Note: the PDK is modified. The flow below ran on IHP SG13G2 with a modified .lib file, in which the cells' delays, pin capacitances and power were randomly rescaled. The results are therefore not those of the original IHP SG13G2. The other PDK files (.lef, .gds, wire RC) are unchanged.

**config.mk**
```make
export PLATFORM = ihp-sg13g2
export DESIGN_NAME = mem_bus_arbiter
export DESIGN_NICKNAME = d
export VERILOG_FILES = /design/src/rtl/mem_bus_arbiter.sv
export SDC_FILE = /design/constraint.sdc
export NUM_CORES = 1
export LEC_CHECK = 0
export ABC_AREA = 1
export BUFFER_PORTS_ARGS = -buffer_cell sg13g2_buf_1
export CAP_MARGIN = 40
export CORE_MARGIN = 24
export CORE_UTILIZATION = 36
export CTS_BUF_LIST = sg13g2_buf_4 sg13g2_buf_8 sg13g2_buf_16
export CTS_CLUSTER_DIAMETER = 30
export CTS_CLUSTER_SIZE = 4
export DETAILED_ROUTE_END_ITERATION = 10
export LIB_FILES = /design/modified/sg13g2_stdcell_typ_1p20V_25C.lib
export PLACE_DENSITY = 0.85
export SLEW_MARGIN = 20
export SYNTH_ARGS = -nofsm -noshare
export SYNTH_HDL_FRONTEND = slang
export SYNTH_SLANG_ARGS = --single-unit
```
**constraint.sdc**
```tcl
create_clock -name clock -period 1.4 [get_ports clock]
set_input_delay 0.14 -clock clock [delete_from_list [all_inputs] [get_ports clock]]
set_output_delay 0.14 -clock clock [all_outputs]
set_load 0.02 [all_outputs]
```
**src/rtl/mem_bus_arbiter.sv**
```systemverilog
// mem_bus_arbiter: fair icache/dcache memory-bus arbiter with per-tag return routing
module mem_bus_arbiter #(
  parameter int XLEN = 32,
  parameter int TAG_W = 4,
  parameter int STARVE_LIMIT = 4
) (
  input  logic             clock,
  input  logic             reset,
  input  logic [1:0]       icache2arb_command,
  input  logic [XLEN-1:0]  icache2arb_addr,
  input  logic [1:0]       dcache2arb_command,
  input  logic [XLEN-1:0]  dcache2arb_addr,
  input  logic [63:0]      dcache2arb_data,
  output logic [1:0]       arb2mem_command,
  output logic [XLEN-1:0]  arb2mem_addr,
  output logic [63:0]      arb2mem_data,
  input  logic [TAG_W-1:0] mem2arb_response,
  input  logic [63:0]      mem2arb_data,
  input  logic [TAG_W-1:0] mem2arb_tag,
  output logic [TAG_W-1:0] arb2icache_response,
  output logic [TAG_W-1:0] arb2dcache_response,
  output logic [63:0]      arb2icache_data,
  output logic [63:0]      arb2dcache_data,
  output logic [TAG_W-1:0] arb2icache_tag,
  output logic [TAG_W-1:0] arb2dcache_tag,
  output logic [TAG_W:0]   outstanding,
  output logic             orphan_tag_err
);
  localparam int N = 1 << TAG_W;
  localparam int SW = $clog2(STARVE_LIMIT + 1);
  localparam logic [1:0] BUS_NONE = 2'd0;
  localparam logic [1:0] BUS_LOAD = 2'd1;
  logic [N-1:0] valid_q, valid_d, src_q, src_d;
  logic [SW-1:0] starve_q, starve_d;
  logic orphan_q, orphan_d;
  logic [TAG_W:0] outstanding_q, outstanding_d;
  logic i_req, d_req, grant_i, grant_d, ret_hit, ret_d, tag_nz;
  logic [1:0] mem_cmd;
  always_comb begin
    i_req = icache2arb_command != BUS_NONE;
    d_req = dcache2arb_command != BUS_NONE;
    grant_i = i_req && (!d_req || starve_q == SW'(STARVE_LIMIT));
    grant_d = d_req && !grant_i;
    mem_cmd = grant_i ? icache2arb_command : grant_d ? dcache2arb_command : BUS_NONE;
    tag_nz = mem2arb_tag != '0;
    ret_hit = tag_nz && valid_q[mem2arb_tag];
    ret_d = src_q[mem2arb_tag];
    arb2mem_command = reset ? mem_cmd : BUS_NONE;
    arb2mem_addr = grant_i ? icache2arb_addr : dcache2arb_addr;
    arb2mem_data = dcache2arb_data;
    arb2icache_response = (reset && grant_i) ? mem2arb_response : '0;
    arb2dcache_response = (reset && grant_d) ? mem2arb_response : '0;
    arb2icache_tag = (reset && ret_hit && !ret_d) ? mem2arb_tag : '0;
    arb2dcache_tag = (reset && ret_hit && ret_d) ? mem2arb_tag : '0;
    arb2icache_data = (reset && ret_hit && !ret_d) ? mem2arb_data : '0;
    arb2dcache_data = (reset && ret_hit && ret_d) ? mem2arb_data : '0;
    outstanding = reset ? outstanding_q : '0;
    orphan_tag_err = orphan_q;
    // return clears before acceptance sets, so a reused tag ends owned by the new requester
    valid_d = valid_q;
    src_d = src_q;
    if (ret_hit) valid_d[mem2arb_tag] = 1'b0;
    if (mem_cmd == BUS_LOAD && mem2arb_response != '0) begin
      valid_d[mem2arb_response] = 1'b1;
      src_d[mem2arb_response] = grant_d;
    end
    starve_d = (i_req && !grant_i) ? starve_q + SW'(1) : '0;
    orphan_d = orphan_q || (tag_nz && !valid_q[mem2arb_tag]);
    outstanding_d = '0;
    for (int i = 0; i < N; i++) outstanding_d = outstanding_d + (TAG_W+1)'(valid_d[i]);
  end
  always_ff @(posedge clock) begin
    if (!reset) begin
      valid_q <= '0;
      src_q <= '0;
      starve_q <= '0;
      orphan_q <= 1'b0;
      outstanding_q <= '0;
    end else begin
      valid_q <= valid_d;
      src_q <= src_d;
      starve_q <= starve_d;
      orphan_q <= orphan_d;
      outstanding_q <= outstanding_d;
    end
  end
endmodule

```
**ihp-sg13g2_excerpts/config.mk**
```make
# From ihp-sg13g2/config.mk (excerpt)
# A value set with ?= is a default, which the design's own settings replace.
export DONT_USE_CELLS += \
sg13g2_lgcp_1 \
sg13g2_sighold \
sg13g2_slgcp_1 \
sg13g2_dfrbp_2
export CORE_MARGIN ?= 17.5
export PLACE_DENSITY ?= 0.65
export MIN_ROUTING_LAYER    ?= Metal2
export MAX_ROUTING_LAYER    ?= Metal5
```
**ihp-sg13g2_excerpts/tech.lef**
```lef
# From ihp-sg13g2/lef/sg13g2_tech.lef (excerpt)
LAYER Metal1
  TYPE ROUTING ;
  DIRECTION HORIZONTAL ;
  PITCH 0.42 ;
  WIDTH 0.16 ;
END Metal1
LAYER Metal2
  TYPE ROUTING ;
  DIRECTION VERTICAL ;
  PITCH 0.48 ;
  WIDTH 0.20 ;
END Metal2
LAYER Metal3
  TYPE ROUTING ;
  DIRECTION HORIZONTAL ;
  PITCH 0.42 ;
  WIDTH 0.20 ;
END Metal3
LAYER Metal4
  TYPE ROUTING ;
  DIRECTION VERTICAL ;
  PITCH 0.48 ;
  WIDTH 0.20 ;
END Metal4
LAYER Metal5
  TYPE ROUTING ;
  DIRECTION HORIZONTAL ;
  PITCH 0.42 ;
  WIDTH 0.20 ;
END Metal5
# From ihp-sg13g2/lef/sg13g2_stdcell.lef (excerpt)
SITE CoreSite
  CLASS CORE ;
  SIZE 0.48 BY 3.78 ;
END CoreSite
```
**ihp-sg13g2_excerpts/setRC.tcl**
```tcl
# From ihp-sg13g2/setRC.tcl (excerpt)
# Resistance in kohm and capacitance in pF, per um of wire. Final timing uses extracted values instead.
set_layer_rc -layer Metal2 -resistance 2.53519E-03 -capacitance 1.69121E-04
set_layer_rc -layer Metal3 -resistance 1.54329E-03 -capacitance 1.82832E-04
set_layer_rc -layer Metal4 -resistance 6.31424E-04 -capacitance 1.66454E-04
set_layer_rc -layer Metal5 -resistance 6.84051E-04 -capacitance 8.57431E-05
set_wire_rc -signal -resistance 2.07259E-03 -capacitance 1.73072E-04
set_wire_rc -clock -resistance 2.48603E-03 -capacitance 1.44812E-04
```
**ihp-sg13g2_excerpts/modified/cells.lib**
```liberty
/* modified .lib (not the original values) */
/* An excerpt, not the whole library; the values are the modified ones that the flow read. Cells:
   for some kinds of gate, the type with the most total area after synthesis of the first run. It
   also covers part of the worst setup path after layout of the first run. Some of that path's arcs
   have their delay table, with only the index points near the path's slews and loads. Further
   tables are examples, with their first few index points only. Other cells, attributes and tables
   are omitted. */
/* /design/modified/sg13g2_stdcell_typ_1p20V_25C.lib (modified) */
library (sg13g2_stdcell_typ_1p20V_25C) {
  delay_model : table_lookup;
  capacitive_load_unit (1,pf);
  leakage_power_unit : "1pW";
  time_unit : "1ns";
  voltage_unit : "1V";
  input_threshold_pct_fall : 50;
  input_threshold_pct_rise : 50;
  nom_voltage : 1.2;
  output_threshold_pct_fall : 50;
  output_threshold_pct_rise : 50;
  slew_lower_threshold_pct_fall : 20;
  slew_lower_threshold_pct_rise : 20;
  slew_upper_threshold_pct_fall : 80;
  slew_upper_threshold_pct_rise : 80;
  power_lut_template (POWER_7x7ds1) {
    variable_1 : input_transition_time;
    variable_2 : total_output_net_capacitance;
  }
  lu_table_template (TIMING_DELAY_7x7ds1) {
    variable_1 : input_net_transition;
    variable_2 : total_output_net_capacitance;
  }
  power_lut_template (passive_POWER_7x1ds1) {
    variable_1 : input_transition_time;
  }
  cell (sg13g2_a21oi_1) {
    area : 9.072;
    cell_leakage_power : 92.7264;
    pin (Y) {
      direction : "output";
      function : "!((A1*A2)+B1)";
      max_capacitance : 0.3;
      timing () {
        related_pin : "A1";
        timing_sense : negative_unate;
        timing_type : combinational;
        cell_rise (TIMING_DELAY_7x7ds1) {
          index_1 ("0.0186, 0.0966");
          index_2 ("0.001, 0.0234, 0.039");
          values ( \
            "0.0333062, 0.126879, 0.190803", \
            "0.0515799, 0.149925, 0.214149" \
          );
        }
      }
    }
    pin (A1) {
      direction : "input";
      capacitance : 0.00430991;
      rise_capacitance : 0.00426987;
      fall_capacitance : 0.00434995;
    }
    pin (A2) {
      direction : "input";
      capacitance : 0.00436077;
      rise_capacitance : 0.00442702;
      fall_capacitance : 0.00429452;
    }
    pin (B1) {
      direction : "input";
      capacitance : 0.00411595;
      rise_capacitance : 0.00421678;
      fall_capacitance : 0.00401514;
    }
  }
  cell (sg13g2_and3_1) {
    area : 12.7008;
    cell_leakage_power : 120.263;
    pin (X) {
      direction : "output";
      function : "(A*B*C)";
      max_capacitance : 0.3;
      timing () {
        related_pin : "A";
        timing_sense : positive_unate;
        timing_type : combinational;
        cell_rise (TIMING_DELAY_7x7ds1) {
          index_1 ("0.0186, 0.0966");
          index_2 ("0.001, 0.0234, 0.039");
          values ( \
            "0.0881024, 0.162198, 0.205282", \
            "0.119266, 0.193862, 0.237228" \
          );
        }
      }
    }
    pin (A) {
      direction : "input";
      capacitance : 0.00294144;
      rise_capacitance : 0.00293318;
      fall_capacitance : 0.00294968;
    }
    pin (B) {
      direction : "input";
      capacitance : 0.00291672;
      rise_capacitance : 0.00296557;
      fall_capacitance : 0.00286786;
    }
    pin (C) {
      direction : "input";
      capacitance : 0.00292608;
      rise_capacitance : 0.00298887;
      fall_capacitance : 0.00286329;
    }
  }
  cell (sg13g2_buf_1) {
    area : 7.2576;
    cell_leakage_power : 67.2934;
    pin (X) {
      direction : "output";
      function : "A";
      max_capacitance : 0.3;
    }
    pin (A) {
      direction : "input";
      capacitance : 0.00258026;
      rise_capacitance : 0.00261371;
      fall_capacitance : 0.00254682;
    }
  }
  cell (sg13g2_buf_2) {
    area : 9.072;
    pin (X) {
      direction : "output";
      function : "A";
      max_capacitance : 0.6;
      timing () {
        related_pin : "A";
        timing_sense : positive_unate;
        timing_type : combinational;
        cell_rise (TIMING_DELAY_7x7ds1) {
          index_1 ("0.0186, 0.0966, 0.174");
          index_2 ("0.001, 0.0468");
          values ( \
            "0.0325196, 0.0731972", \
            "0.0542349, 0.0955393", \
            "0.0682851, 0.110449" \
          );
        }
      }
    }
    pin (A) {
      direction : "input";
      capacitance : 0.00298596;
      rise_capacitance : 0.00303582;
      fall_capacitance : 0.00293609;
    }
  }
  cell (sg13g2_dfrbpq_1) {
    area : 48.9888;
    cell_leakage_power : 439.044;
    pin (Q) {
      direction : "output";
      function : "IQ";
      max_capacitance : 0.3;
    }
    pin (CLK) {
      direction : "input";
      capacitance : 0.00271429;
      rise_capacitance : 0.00290996;
      fall_capacitance : 0.002486;
      internal_power () {
        rise_power (passive_POWER_7x1ds1) {
          index_1 ("0.0186, 0.0966");
          values ( \
            "0.00894791, 0.00863501" \
          );
        }
      }
    }
    pin (D) {
      direction : "input";
      capacitance : 0.00139123;
      rise_capacitance : 0.00138134;
      fall_capacitance : 0.00140113;
    }
    pin (RESET_B) {
      direction : "input";
      capacitance : 0.00498493;
      rise_capacitance : 0.00499466;
      fall_capacitance : 0.00497681;
    }
    ff (IQ,IQN) {
      clear : "RESET_B'";
      clocked_on : "CLK";
      next_state : "D";
    }
  }
  cell (sg13g2_dfrbpq_2) {
    area : 50.8032;
    pin (Q) {
      direction : "output";
      function : "IQ";
      max_capacitance : 0.6;
      timing () {
        related_pin : "CLK";
        timing_sense : non_unate;
        timing_type : rising_edge;
        cell_fall (TIMING_DELAY_7x7ds1) {
          index_1 ("0.0186, 0.0966");
          index_2 ("0.001, 0.0468");
          values ( \
            "0.106749, 0.146668", \
            "0.130799, 0.170671" \
          );
        }
      }
    }
    pin (CLK) {
      direction : "input";
      capacitance : 0.00272348;
      rise_capacitance : 0.00291949;
      fall_capacitance : 0.0024948;
    }
    pin (D) {
      direction : "input";
      capacitance : 0.00139481;
      rise_capacitance : 0.00138506;
      fall_capacitance : 0.00140458;
    }
    pin (RESET_B) {
      direction : "input";
      capacitance : 0.00502811;
      rise_capacitance : 0.00503826;
      fall_capacitance : 0.00501965;
    }
    ff (IQ,IQN) {
      clear : "RESET_B'";
      clocked_on : "CLK";
      next_state : "D";
    }
  }
  cell (sg13g2_inv_1) {
    area : 5.4432;
    cell_leakage_power : 52.2927;
    pin (Y) {
      direction : "output";
      function : "!(A)";
      max_capacitance : 0.3;
      internal_power () {
        related_pin : "A";
        rise_power (POWER_7x7ds1) {
          index_1 ("0.0186, 0.0966");
          index_2 ("0.001, 0.0234, 0.039");
          values ( \
            "0.00126025, 0.0016206, 0.00161564", \
            "0.00125987, 0.00142001, 0.00148363" \
          );
        }
      }
    }
    pin (A) {
      direction : "input";
      capacitance : 0.00306817;
      rise_capacitance : 0.00312354;
      fall_capacitance : 0.00301281;
    }
  }
  cell (sg13g2_inv_4) {
    area : 10.8864;
    pin (Y) {
      direction : "output";
      function : "!(A)";
      max_capacitance : 1.2;
      timing () {
        related_pin : "A";
        timing_sense : negative_unate;
        timing_type : combinational;
        cell_fall (TIMING_DELAY_7x7ds1) {
          index_1 ("0.0966, 0.174, 0.3294");
          index_2 ("0.001, 0.0936, 0.156");
          values ( \
            "0.0169496, 0.0623688, 0.08245", \
            "0.021165, 0.0803623, 0.104075", \
            "0.026423, 0.107301, 0.13784" \
          );
        }
      }
    }
    pin (A) {
      direction : "input";
      capacitance : 0.0120066;
      rise_capacitance : 0.0122219;
      fall_capacitance : 0.0117912;
    }
  }
  cell (sg13g2_mux2_1) {
    area : 18.144;
    cell_leakage_power : 167.511;
    pin (X) {
      direction : "output";
      function : "(!S*A0)+(S*A1)";
      max_capacitance : 0.3;
      timing () {
        related_pin : "A0";
        timing_sense : positive_unate;
        timing_type : combinational;
        cell_rise (TIMING_DELAY_7x7ds1) {
          index_1 ("0.0186, 0.0966");
          index_2 ("0.001, 0.0234, 0.039");
          values ( \
            "0.0762072, 0.144328, 0.187146", \
            "0.110464, 0.178905, 0.221816" \
          );
        }
      }
    }
    pin (A0) {
      direction : "input";
      capacitance : 0.00311422;
      rise_capacitance : 0.00316177;
      fall_capacitance : 0.00306665;
    }
    pin (A1) {
      direction : "input";
      capacitance : 0.00323076;
      rise_capacitance : 0.00327813;
      fall_capacitance : 0.0031834;
    }
    pin (S) {
      direction : "input";
      capacitance : 0.00565635;
      rise_capacitance : 0.00570818;
      fall_capacitance : 0.00560451;
    }
  }
  cell (sg13g2_nand2_1) {
    area : 7.2576;
    cell_leakage_power : 61.7467;
    pin (Y) {
      direction : "output";
      function : "!(A*B)";
      max_capacitance : 0.3;
    }
    pin (A) {
      direction : "input";
      capacitance : 0.00294365;
      rise_capacitance : 0.00298619;
      fall_capacitance : 0.0029011;
    }
    pin (B) {
      direction : "input";
      capacitance : 0.00303768;
      rise_capacitance : 0.00315795;
      fall_capacitance : 0.0029174;
    }
  }
  cell (sg13g2_nand2_2) {
    area : 10.8864;
    pin (Y) {
      direction : "output";
      function : "!(A*B)";
      max_capacitance : 0.6;
      timing () {
        related_pin : "A";
        timing_sense : negative_unate;
        timing_type : combinational;
        cell_fall (TIMING_DELAY_7x7ds1) {
          index_1 ("0.0186, 0.0966");
          index_2 ("0.001, 0.0468");
          values ( \
            "0.0274814, 0.127202", \
            "0.0481776, 0.168186" \
          );
        }
      }
    }
    pin (A) {
      direction : "input";
      capacitance : 0.00570345;
      rise_capacitance : 0.0057979;
      fall_capacitance : 0.00560901;
    }
    pin (B) {
      direction : "input";
      capacitance : 0.00582739;
      rise_capacitance : 0.00607136;
      fall_capacitance : 0.00558343;
    }
  }
  cell (sg13g2_nor2_1) {
    area : 7.2576;
    cell_leakage_power : 66.3388;
    pin (Y) {
      direction : "output";
      function : "!(A+B)";
      max_capacitance : 0.3;
      internal_power () {
        related_pin : "B";
        rise_power (POWER_7x7ds1) {
          index_1 ("0.0186, 0.0966, 0.174");
          index_2 ("0.001, 0.0234, 0.039");
          values ( \
            "0.00186792, 0.00221729, 0.00221939", \
            "0.00179816, 0.00200548, 0.00203518", \
            "0.00192702, 0.00198698, 0.00200291" \
          );
        }
      }
    }
    pin (A) {
      direction : "input";
      capacitance : 0.00349678;
      rise_capacitance : 0.00346401;
      fall_capacitance : 0.00352956;
    }
    pin (B) {
      direction : "input";
      capacitance : 0.00335692;
      rise_capacitance : 0.00344169;
      fall_capacitance : 0.00327214;
    }
  }
  cell (sg13g2_nor2b_1) {
    area : 9.072;
    pin (Y) {
      direction : "output";
      function : "!(A+!B_N)";
      max_capacitance : 0.3;
      timing () {
        related_pin : "B_N";
        timing_sense : positive_unate;
        timing_type : combinational;
        cell_fall (TIMING_DELAY_7x7ds1) {
          index_1 ("0.0186, 0.0966, 0.174");
          index_2 ("0.001, 0.0234, 0.039");
          values ( \
            "0.0548037, 0.105015, 0.137561", \
            "0.0858611, 0.13717, 0.169789", \
            "0.10514, 0.157362, 0.190042" \
          );
        }
      }
    }
    pin (A) {
      direction : "input";
      capacitance : 0.003362;
      rise_capacitance : 0.00344699;
      fall_capacitance : 0.00327702;
    }
    pin (B_N) {
      direction : "input";
      capacitance : 0.00260582;
      rise_capacitance : 0.00264055;
      fall_capacitance : 0.0025711;
    }
  }
  cell (sg13g2_o21ai_1) {
    area : 9.072;
    cell_leakage_power : 126.64;
    pin (Y) {
      direction : "output";
      function : "!((A1+A2)*B1)";
      max_capacitance : 0.3;
      timing () {
        related_pin : "A2";
        timing_sense : negative_unate;
        timing_type : combinational;
        cell_rise (TIMING_DELAY_7x7ds1) {
          index_1 ("0.0186, 0.0966");
          index_2 ("0.001, 0.0234");
          values ( \
            "0.0298267, 0.110346", \
            "0.0448277, 0.128516" \
          );
        }
      }
    }
    pin (A1) {
      direction : "input";
      capacitance : 0.00394471;
      rise_capacitance : 0.00405309;
      fall_capacitance : 0.00383634;
    }
    pin (A2) {
      direction : "input";
      capacitance : 0.0039085;
      rise_capacitance : 0.00412722;
      fall_capacitance : 0.00368978;
    }
    pin (B1) {
      direction : "input";
      capacitance : 0.00375527;
      rise_capacitance : 0.00386056;
      fall_capacitance : 0.00364998;
    }
  }
  cell (sg13g2_or2_1) {
    area : 9.072;
    cell_leakage_power : 109.15;
    pin (X) {
      direction : "output";
      function : "(A+B)";
      max_capacitance : 0.3;
      timing () {
        related_pin : "A";
        timing_sense : positive_unate;
        timing_type : combinational;
        cell_fall (TIMING_DELAY_7x7ds1) {
          index_1 ("0.0186, 0.0966, 0.174");
          index_2 ("0.001, 0.0234");
          values ( \
            "0.0602734, 0.102294", \
            "0.0793572, 0.121913", \
            "0.0926867, 0.136336" \
          );
        }
      }
    }
    pin (A) {
      direction : "input";
      capacitance : 0.0025675;
      rise_capacitance : 0.00255767;
      fall_capacitance : 0.00257732;
    }
    pin (B) {
      direction : "input";
      capacitance : 0.002389;
      rise_capacitance : 0.00244292;
      fall_capacitance : 0.00233508;
    }
  }
  cell (sg13g2_tiehi) {
    area : 7.2576;
    cell_leakage_power : 60.3887;
    pin (L_HI) {
      direction : "output";
      function : "1";
    }
  }
  cell (sg13g2_xnor2_1) {
    area : 14.5152;
    cell_leakage_power : 163.604;
    pin (Y) {
      direction : "output";
      function : "!(A^B)";
      max_capacitance : 0.3;
      timing () {
        related_pin : "A";
        timing_sense : non_unate;
        timing_type : combinational;
        cell_rise (TIMING_DELAY_7x7ds1) {
          index_1 ("0.0186, 0.0966");
          index_2 ("0.001, 0.0234, 0.039");
          values ( \
            "0.0331816, 0.113713, 0.168572", \
            "0.0499821, 0.133336, 0.188416" \
          );
        }
      }
    }
    pin (A) {
      direction : "input";
      capacitance : 0.00713967;
      rise_capacitance : 0.00718182;
      fall_capacitance : 0.00709752;
    }
    pin (B) {
      direction : "input";
      capacitance : 0.00646215;
      rise_capacitance : 0.0064892;
      fall_capacitance : 0.0064351;
    }
  }
}
```
The following results are with the modified .lib, not the original.
# Cells and area after synthesis of the first run, for the excerpt's cell types
# synth_cells_by_type
cell	n	total_area_um2
dfrbpq_1	39	1910.6
nor2_1	160	1161.2
inv_1	155	843.7
o21ai_1	76	689.5
buf_1	92	667.7
mux2_1	32	580.6
nand2_1	70	508.0
xnor2_1	19	275.8
a21oi_1	18	163.3
nand2_2	3	32.7
or2_1	3	27.2
nor2b_1	2	18.1
and3_1	1	12.7
tiehi	1	7.3
types not in the excerpt (13)	32	337.5
total	703	7235.8

# Slew, load and delay along the final worst setup path of the first run
# Extracted parasitics: loads include the wires, and delays are computed at the effective capacitance, not at the whole load.
# layout_path_start
path_type	flip-flop to flip-flop
launch_clk_at_ns	0.0945
# layout_arcs
cell	pins	edges	wire_delay_in_ns	in_slew_ns	fanout	load_cap_pF	cell_delay_ns
dfrbpq_2	CLK->Q	rise->fall	0.0000	0.0146	2	0.0068	0.1105
or2_1	A->X	fall->fall	0.0001	0.0160	2	0.0083	0.0732
o21ai_1	A2->Y	fall->rise	0.0001	0.0271	2	0.0199	0.0995
inv_4	A->Y	rise->fall	0.0001	0.1135	3	0.0135	0.0244
buf_2	A->X	fall->fall	0.0001	0.0164	2	0.0080	0.0403
o21ai_1	A2->Y	fall->rise	0.0001	0.0146	1	0.0079	0.0538
inv_2	A->Y	rise->fall	0.0001	0.0559	4	0.0243	0.0317
nor3_2	B->Y	fall->rise	0.0002	0.0261	1	0.0042	0.0758
buf_2	A->X	rise->rise	0.0000	0.0657	3	0.0202	0.0627
nand2_2	A->Y	rise->fall	0.0004	0.0303	2	0.0121	0.0554
o21ai_1	B1->Y	fall->rise	0.0001	0.0489	2	0.0135	0.0423
xnor2_1	A->Y	rise->rise	0.0002	0.0837	2	0.0123	0.0889
xnor2_1	A->Y	rise->rise	0.0001	0.0802	2	0.0143	0.0957
xnor2_1	A->Y	rise->rise	0.0001	0.0897	2	0.0111	0.0859
xnor2_1	A->Y	rise->rise	0.0001	0.0750	2	0.0130	0.0895
xor2_1	A->X	rise->rise	0.0001	0.0841	3	0.0160	0.1169
xnor2_1	A->Y	rise->rise	0.0002	0.0954	1	0.0096	0.0817
xnor2_1	A->Y	rise->rise	0.0001	0.0666	2	0.0080	0.0691
o21ai_1	B1->Y	rise->fall	0.0001	0.0580	2	0.0098	0.0417
o21ai_1	A1->Y	fall->rise	0.0001	0.0377	2	0.0107	0.0724
o21ai_1	B1->Y	rise->fall	0.0001	0.0696	2	0.0085	0.0407
nor2b_1	B_N->Y	fall->fall	0.0000	0.0339	1	0.0024	0.0640
# layout_capture
arrival_ns	1.6132
required_time_ns	1.4243
path_slack_ns	-0.1889

The following results are with the modified .lib, not the original.
==> results.cfg, run 1 <==
[run_status]
outcome = finished with violations
violations = setup timing

[worst_setup_path]
reg2reg_to = outstanding_q[2]$_SDFF_PN0_
arrival_ns = 1.61
required_ns = 1.42
crit_type = reg -> reg
crit_fanout = 4
r2r_setup_slack_ns = -0.19
r2r_start = starve_q[0]$_SDFF_PN0_
critPathCaptureType = flop
rr_worst_depth = 21
cp-start-kind = flop

[global_route]
groute.usage.overall_pct = 9.956
grt_pass1_wl_mm = 39.74
grt_util_metal2_pct = 24.74
antenna_found_initial = 0
grt_use_metal3_pct = 15.65
grt_overflow = 0
grt_pass1_vias = 5226
grt_max_degree = 9
grtUsagemetal4_pct = 0.4676
top_usage_layer = Metal2

[pwr]
power.leakage_uw = 0.5632
p_switching_uw = 709.4
comb_power_share_pct = 22.0
p_sw_share_pct = 27.59
ir_drop_mv = 3.897
p_int_uw = 1861
cellPowerDensity_nw_per_um2 = 241.5
clock_power_share_pct = 29.0
seq_power_share_pct = 49.0

[placement]
port_buffers = 325
place_congestion = 0.6617
post-place-ws_ns = -0.1484
dp_cells = 1094
dp.final_hpwl_mm = 25.04

[synthesis]
synthFlopType = dfrbpq_1
synth.yosys.seq_area_share_pct = 26.40
synthCells = 703
synth_xor_area_share_pct = 4.012
netlist_area_um2 = 7236
synthSimpleGateAreaFrac_pct = 27.78
avgSynthCellArea_um2 = 10.29
yosysMostFrequentCell = nor2_1
synth_top_area_share_pct = 26.40
synth_compound_area_share_pct = 12.39
synthTopCellsByCount = nor2_1, inv_1, buf_1
synth_warnings = 1
ys_seq_elements = 39
synth.area.mux_share_pct = 8.024
synth.largest_area_cell = dfrbpq_1
yosys-top-cells-area = dfrbpq_1, nor2_1, inv_1, o21ai_1, buf_1
synth.distinct_cells = 27
synth_comb_area_leader = simple AND/OR/NAND/NOR gates

[routing]
num_vias = 5538
via_per_inst = 4.888
drcViolationCount = 0
final_antenna_net_count = 0
drtPass1Iterations = 5
wl_per_cell_um = 24.52
first_iter_violations = 347
wirelength_mm = 27.78

[layout]
final_cells = 1133
antenna_cells = 0
area_delta_synth_final_pct = 47.12
drive_gt1_share_pct = 3.530
nets = 1334

[clocking]
cts_tree = done
clock_latency_ns = 0.10
clk_path_buf_depth = 2
root_buffer = buf_8
cts.sink_count = 39
cts_made_buffers = 9
clk_pin_slew_worst_paths_ns = 0.02
htree_levels = 3

[timing]
fmax_ghz = 0.6294
skew_ns = 0.002835
hold_viol = 0
period_share_pct = 113.5
final_max_slew_viol_count = 0
setup_ws_ns = -0.1889
fin_tns_setup_ns = -0.6788
rsz0062_at_grt = true
period_minus_slack_ns = 1.589
relSlewSlack_pct = 90.20
setup_viol = 4
tightest_slew_ns = 0.2456
fanout_violations = 0

[run]
maxCapViolations = 0

[floorplan]
ios = 454
taps = 0
die-width_um = 189.8
die_area_um2 = 36010
num_rows = 36
dieHeight_um = 189.8
core_um2 = 19270
initial_utilization_pct = 37.55

[worst_hold_path]
min_from = src_q[6]$_SDFFE_PN0P_
hold_class = reg -> reg
hold_depth = 2
holdPathEnd = src_q[6]$_SDFFE_PN0P_
state kept, by name, summed over array words and instances (netlist names):
register / cells
outstanding_q: 5
src_q: 15
orphan_tag_err: 1
valid_q: 15
starve_q: 3
cell type report:
type | instances | area, um2
sequential | 39 | 1912
timing repair buffer | 469 | 3542
tie | 40 | 290.3
fill | 1169 | 8624
multi-input combinational | 413 | 3792
clock buffer | 9 | 212.3
inverter | 156 | 858.2
clock inverter | 7 | 38.10
worst max-delay path, stage by stage, from the launching register on:
cell      delay [ns]
dfrbpq_2        0.11
or2_1           0.07
o21ai_1         0.10
inv_4           0.02
buf_2           0.04
o21ai_1         0.05
inv_2           0.03
nor3_2          0.08
buf_2           0.06
nand2_2         0.06
o21ai_1         0.04
xnor2_1         0.09
xnor2_1         0.10
xnor2_1         0.09
xnor2_1         0.09
xor2_1          0.12
xnor2_1         0.08
xnor2_1         0.07
o21ai_1         0.04
o21ai_1         0.07
o21ai_1         0.04
nor2b_1         0.06
logic make-up after synthesis:
kind of cell | after synthesis
other | 2
multiplexers | 32
AND/OR/NAND/NOR | 264
XOR/XNOR | 20
flip-flops | 39
buffers and inverters | 249
AO/OA/AOI/OAI | 97
worst max-delay path by stage:
stage | from | endpoint | cells after the start
finish | starve_q[0]$_SDFF_PN0_ | outstanding_q[2]$_SDFF_PN0_ | 21
global route | starve_q[0]$_SDFF_PN0_ | outstanding_q[3]$_SDFF_PN0_ | 21
CTS | starve_q[0]$_SDFF_PN0_ | outstanding_q[2]$_SDFF_PN0_ | 19
detailed placement | dcache2arb_command[1] | outstanding_q[2]$_SDFF_PN0_ | 23
global placement | dcache2arb_command[0] | outstanding_q[2]$_SDFF_PN0_ | 19
floorplan | dcache2arb_command[0] | outstanding_q[2]$_SDFF_PN0_ | 21
metrics by stage:
| stage | instance area (um2) | power, uW | hold WS [ns] | util (%) |
|---|---|---|---|---|
| after floorplan | 7521 | 1658 | 0.1654 | - |
| after global placement | 10210 | 1795 | 0.1731 | 52.98 |
| after detailed placement | 10210 | 1809 | 0.1744 | 52.98 |
| after CTS | 10570 | 2582 | 0.1781 | 54.84 |
| after global routing | 10650 | 2706 | 0.1834 | 55.24 |
| final | 10650 | 2571 | 0.1790 | 55.24 |
what timing repair did:
action                     4_1_cts  5_1_grt
hold buffers                     0        0
pin swaps                       13       25
setup endpoints to repair        4       75
gates resized for setup          2        6
setup buffers                   15       11
cells in the final DEF, fill, tap and decap left out:
master    instances
a21oi_1          18
a221oi_1          3
and3_1            1
buf_1           452
buf_2             9
buf_4             1
buf_8            16
dfrbpq_1         38
dfrbpq_2          1
inv_1           160
inv_2             2
inv_4             1
mux2_1           32
nand2_1          68
nand2_2           5
nand2b_1          7
nand3_1           6
nand3b_1          1
nand4_1           2
nor2_1          159
nor2_2            3
nor2b_1           1
nor2b_2           1
nor3_1            5
nor3_2            1
o21ai_1          76
or2_1             3
or4_1             1
tiehi            39
tielo             1
xnor2_1          19
xor2_1            1
metal layers:
layer | vias up | wire [um]
Metal5 | - | 26
Metal4 | 8 | 1029
Metal3 | 195 | 12330
Metal2 | 2453 | 14400
Metal1 | 2882 | -
power groups by stage:
stage | clock network (uW) | registers [uW] | logic, uW
global route | 820 | 1260 | 627
detailed placement | 0 | 1270 | 543
CTS | 769 | 1260 | 555
finish | 747 | 1260 | 566
floorplan | 0 | 1270 | 393
global placement | 0 | 1260 | 531
Power figures use the tool's default switching activity.
==> run 2: changes to the inputs <==
--- a/config.mk
+++ b/config.mk
@@ -16,7 +16,7 @@
 export DETAILED_ROUTE_END_ITERATION = 10
 export LIB_FILES = /design/modified/sg13g2_stdcell_typ_1p20V_25C.lib
 export PLACE_DENSITY = 0.85
-export SLEW_MARGIN = 20
+export SLEW_MARGIN = 40
 export SYNTH_ARGS = -nofsm -noshare
 export SYNTH_HDL_FRONTEND = slang
 export SYNTH_SLANG_ARGS = --single-unit
==> constraint.sdc (replaced) <==
create_clock -name clock -period 1.4 [get_ports clock]
set_input_delay 0.14 -clock clock [delete_from_list [all_inputs] [get_ports clock]]
set_output_delay 0.14 -clock clock [all_outputs]
set_load 0.005 [all_outputs]
The following results are with the modified .lib, not the original.
==> results.cfg, run 2 (synthesis gave the netlist of run 1 again) <==
[floorplan]
core_um2 = 19270
die-width_um = 189.8
dieHeight_um = 189.8
ios = 454
initial_utilization_pct = 37.55
die_area_um2 = 36010
taps = 0
num_rows = 36

[layout]
layout_commonest_cell = buf_1
utilization_pct = 55.46
nets = 1343
drive_gt1_share_pct = 4.729
reg.largest.list = src_q x15, valid_q x15, outstanding_q x5
area_delta_synth_final_pct = 47.69
antenna_cells = 0
layout_common_cells = buf_1, inv_1, nor2_1
fillerInstances = 1170

[worst_hold_path]
hold_class = reg -> reg

[global_route]
grt_max_degree = 9
grtUsagemetal4_pct = 0.6398
grt_pass1_wl_mm = 40.26
grt_use_metal3_pct = 15.59
antenna_found_initial = 0
grt_pass1_vias = 5262
top_usage_layer = Metal2
grt_util_metal2_pct = 25.22
groute.usage.overall_pct = 10.08
grt_overflow = 0

[routing]
wirelength_mm = 28.57
wl_per_cell_um = 25.01
drcViolationCount = 0
final_antenna_net_count = 0
drtPass1Iterations = 5
via_per_inst = 4.874
first_iter_violations = 328
num_vias = 5566

[timing]
final_max_slew_viol_count = 0
tightest_slew_ns = 0.2392
skew_ns = 0.002560
fin_tns_setup_ns = -0.7720
period_share_pct = 115.9
fmax_ghz = 0.6161
hold_viol = 0
rsz0062_at_grt = true
setup_ws_ns = -0.2232
relSlewSlack_pct = 90.46
period_minus_slack_ns = 1.623
setup_viol = 4
fanout_violations = 0

[worst_setup_path]
worstPathCellList = or2_1 -> o21ai_1 -> inv_4 -> o21ai_1 -> o21ai_1 -> nor3_2 -> buf_2 -> nand2_2 -> o21ai_1 -> xnor2_1 -> xnor2_1 -> buf_2 -> xnor2_1 -> xnor2_1 -> o21ai_1 -> xnor2_1 -> xnor2_1 -> buf_2 -> nor2_2 -> o21ai_1 -> o21ai_1 -> nor2b_1
critPathCaptureType = flop
max_stage_delay_ns = 0.11
arrival_ns = 1.65
worst_path_max_delay_cell = dfrbpq_2
path_buf_inv = 4
crit_family = XOR/XNOR gates
crit_top_cell = o21ai_1
crit_fanout = 4
required_ns = 1.42
cp-start-kind = flop
crit_type = reg -> reg

[pwr]
p_sw_share_pct = 26.18
clock_power_share_pct = 29.3
power_uw = 2527
p_int_uw = 1865
comb_power_share_pct = 20.9
cellPowerDensity_nw_per_um2 = 236.4
seq_power_share_pct = 49.8
p_switching_uw = 661.5
power.leakage_uw = 0.5568
ir_drop_mv = 2.786

[clocking]
cts_tree = done
clock_latency_ns = 0.10
cts_made_buffers = 9
hold_buffers = 0
root_buffer = buf_8
clk_path_buf_depth = 2
clk_pin_slew_worst_paths_ns = 0.02
cts.sink_count = 39
htree_levels = 3

[run_status]
violations = setup timing
outcome = finished with violations

[placement]
place_congestion = 0.6596
port_buffers = 325
dp.final_hpwl_mm = 25.35
post-place-ws_ns = -0.1903

[run]
maxCapViolations = 0
## run 2: cell count changes in the layout (fill, tap and decap cells not counted), sizes merged
cell / previous run / this run
buf: 478 / 487
## run 2: power groups by stage
stage,combinational (uW),sequential (uW),clock (uW)
floorplan,289,1260,0
global placement,474,1260,0
detailed placement,491,1270,0
CTS,507,1260,757
global route,589,1260,808
finish,528,1260,740
## run 2: metal layers
| metal | wire (um) | vias to the layer above |
|---|---|---|
| Metal1 | - | 2898 |
| Metal2 | 14610 | 2451 |
| Metal3 | 12560 | 217 |
| Metal4 | 1394 | 0 |
| Metal5 | 0 | - |
## run 2: path summary, 6_finish.rpt
path,start,to,slack (ns),depth (start not counted)
max,starve_q[0]$_SDFF_PN0_,outstanding_q[2]$_SDFF_PN0_,-0.22,22
min,src_q[6]$_SDFFE_PN0P_,src_q[6]$_SDFFE_PN0P_,0.18,2
max reg2reg,starve_q[0]$_SDFF_PN0_,outstanding_q[2]$_SDFF_PN0_,-0.22,22
min reg2reg,src_q[6]$_SDFFE_PN0P_,src_q[6]$_SDFFE_PN0P_,0.18,2
## run 2: final cells by class
cell class                 instances  area (um2)  area share (%)
sequential                        39        1912           17.89
clock buffer                       9       212.3           1.986
timing repair buffer             478        3562           33.33
multi-input combinational        413        3817           35.72
inverter                         156       854.6           7.997
tie                               40       290.3           2.716
clock inverter                     7       38.10          0.3565
## run 2: tightest hold or removal path: cells and delay by family, from the launching register on
kind	cells	cell delay, ns
AOI/OAI and AO/OA	1	0.03
buffers and inverters	1	0.02
DFF	1	0.11
## run 2: timing repair
item / in CTS / in global routing
gates resized for setup: 6 / 11
endpoints found under the setup margin: 4 / 109
pin swaps: 14 / 17
setup buffers: 24 / 10
## run 2: per-stage QoR
| step | cell area, um2 | instances | hold slack, ns |
|---|---|---|---|
| after floorplan | 7521 | 741 | 0.1654 |
| after global placement | 10140 | 1093 | 0.1730 |
| after detailed placement | 10140 | 1093 | 0.1754 |
| after CTS | 10580 | 1133 | 0.1790 |
| after global routing | 10690 | 1142 | 0.1837 |
| final | 10690 | 1142 | 0.1774 |
==> run 3: changes to the inputs <==
--- a/config.mk
+++ b/config.mk
@@ -15,7 +15,7 @@
 export CTS_CLUSTER_SIZE = 4
 export DETAILED_ROUTE_END_ITERATION = 10
 export LIB_FILES = /design/modified/sg13g2_stdcell_typ_1p20V_25C.lib
-export PLACE_DENSITY = 0.85
+export PLACE_DENSITY = 0.8
 export SLEW_MARGIN = 40
 export SYNTH_ARGS = -nofsm -noshare
 export SYNTH_HDL_FRONTEND = slang
The following results are with the modified .lib, not the original.
==> results.cfg, run 3 (synthesis gave the netlist of run 1 again) <==
[routing]
num_vias = 5736
wl_per_cell_um = 25.52
drcViolationCount = 0
wl_metal2_mm = 14.44
dr_wl_metal4_mm = 1.626
drtPass1Iterations = 5
metal3_length_mm = 13.35
first_iter_violations = 334
wirelength_mm = 29.43
final_antenna_net_count = 0
via_per_inst = 4.975

[worst_setup_path]
path_buf_inv = 4
crit_family = XOR/XNOR gates
critPathCaptureType = flop
crit_end = outstanding_q[2]$_SDFF_PN0_
cp.depth = 22
max_stage_delay_ns = 0.13
reg2reg_to = outstanding_q[2]$_SDFF_PN0_
r2r_start = starve_q[0]$_SDFF_PN0_
crit_top_cell = o21ai_1
required_ns = 1.42
crit_type = reg -> reg
worstPathCellList = or2_1 -> o21ai_1 -> buf_2 -> inv_4 -> o21ai_1 -> o21ai_1 -> buf_2 -> nor3_2 -> buf_2 -> nand2_2 -> o21ai_1 -> xnor2_1 -> xnor2_1 -> xnor2_1 -> xnor2_1 -> xor2_1 -> nand2_1 -> o21ai_1 -> nor2_2 -> o21ai_1 -> o21ai_1 -> nor2b_2
arrival_ns = 1.68
rr_worst_depth = 22
crit_fanout = 4
critPathLaunch = starve_q[0]$_SDFF_PN0_
worst_path_max_delay_cell = xor2_1
r2r_setup_slack_ns = -0.26
cp-start-kind = flop

[global_route]
grt_pass1_vias = 5524
grt_pass1_wl_mm = 41.91
grt_max_degree = 9
groute.usage.overall_pct = 10.46
grt_overflow = 0
antenna_found_initial = 0

[timing]
hold_viol = 0
period_share_pct = 118.5
final_max_slew_viol_count = 0
period_minus_slack_ns = 1.658
fmax_ghz = 0.6030
relSlewSlack_pct = 93.83
skew_ns = 0.002090
setup_viol = 4
rsz0062_at_grt = true
setup_ws_ns = -0.2583
fin_tns_setup_ns = -0.9305
fanout_violations = 0
tightest_slew_ns = 0.1548

[layout]
layout_commonest_cell = buf_1
antenna_cells = 0
final_cells = 1153
drive_gt1_share_pct = 4.944
reg.largest.list = src_q x15, valid_q x15, outstanding_q x5
fillerInstances = 1141
nets = 1354
layout_common_cells = buf_1, inv_1, nor2_1
area_delta_synth_final_pct = 49.10

[pwr]
power.leakage_uw = 0.5567
ir_drop_mv = 5.085
power_uw = 2542
cellPowerDensity_nw_per_um2 = 235.6

[floorplan]
dieHeight_um = 189.8
initial_utilization_pct = 37.55
num_rows = 36
taps = 0
ios = 454
core_um2 = 19270
die-width_um = 189.8
die_area_um2 = 36010

[clocking]
clk_path_buf_depth = 2
clock_latency_ns = 0.10
htree_levels = 3
cts_tree = done
cts.sink_count = 39
cts_made_buffers = 9
clk_pin_slew_worst_paths_ns = 0.02
root_buffer = buf_8

[placement]
dp.final_hpwl_mm = 25.52
port_buffers = 325
dp_cells = 1090
place_congestion = 0.6893

[run_status]
outcome = finished with violations
violations = setup timing

[run]
maxCapViolations = 0

[worst_hold_path]
hold_class = reg -> reg
run 3: worst min-delay path, stage by stage, from the launching register on:
cell and delay (ns):
dfrbpq_1 0.11, inv_1 0.02, a21oi_1 0.03
run 3: metal layers:
metal	up-vias	track usage [%]	share of wire (%)
Metal4	6	0.6768	5.5
Metal2	2577	25.19	49
Metal1	2913	-	-
Metal5	-	0	0.041
Metal3	240	16.94	45
run 3: worst min path at each step:
stage | from | endpoint | depth (start not counted)
6_report | src_q[5]$_SDFFE_PN0P_ | src_q[5]$_SDFFE_PN0P_ | 2
5_1_grt | src_q[10]$_SDFFE_PN0P_ | src_q[10]$_SDFFE_PN0P_ | 2
4_1_cts | src_q[5]$_SDFFE_PN0P_ | src_q[5]$_SDFFE_PN0P_ | 2
3_5_place_dp | src_q[5]$_SDFFE_PN0P_ | src_q[5]$_SDFFE_PN0P_ | 2
3_3_place_gp | src_q[1]$_SDFFE_PN0P_ | src_q[1]$_SDFFE_PN0P_ | 2
2_1_floorplan | starve_q[0]$_SDFF_PN0_ | starve_q[0]$_SDFF_PN0_ | 1
run 3: final cells by class:
cell class / count / area (um2) / share of cell area [%]
clock buffer: 9 / 212.3 / 1.968
sequential: 39 / 1912 / 17.73
inverter: 156 / 858.2 / 7.955
tie: 40 / 290.3 / 2.691
multi-input combinational: 413 / 3803 / 35.25
timing repair buffer: 489 / 3674 / 34.06
clock inverter: 7 / 38.10 / 0.3532
run 3: power by group:
part / switching [uW] / internal, uW / total [uW]
Combinational: 331 / 211 / 542
Sequential: 6.35 / 1250 / 1260
Clock: 330 / 411 / 742
Total: 668 / 1870 / 2540
run 3: repair_timing:
item                                    4_1_cts  5_1_grt
gates cloned                                  0        0
setup buffers                                37       18
gates resized for setup                      14       12
endpoints found under the setup margin        4       55
pin swaps                                    22       18
hold buffers                                  0        0
run 3: metrics by stage:
step | util (%) | setup WS, ns | hold slack (ns) | area (um2)
2_1_floorplan | - | -0.06492 | 0.1654 | 7521
3_3_place_gp | 52.46 | -0.09398 | 0.1741 | 10110
3_5_place_dp | 52.46 | -0.1639 | 0.1736 | 10110
4_1_cts | 55.34 | -0.1378 | 0.1769 | 10660
5_1_grt | 55.99 | -0.3557 | 0.1854 | 10790
6_report | 55.99 | -0.2583 | 0.1764 | 10790
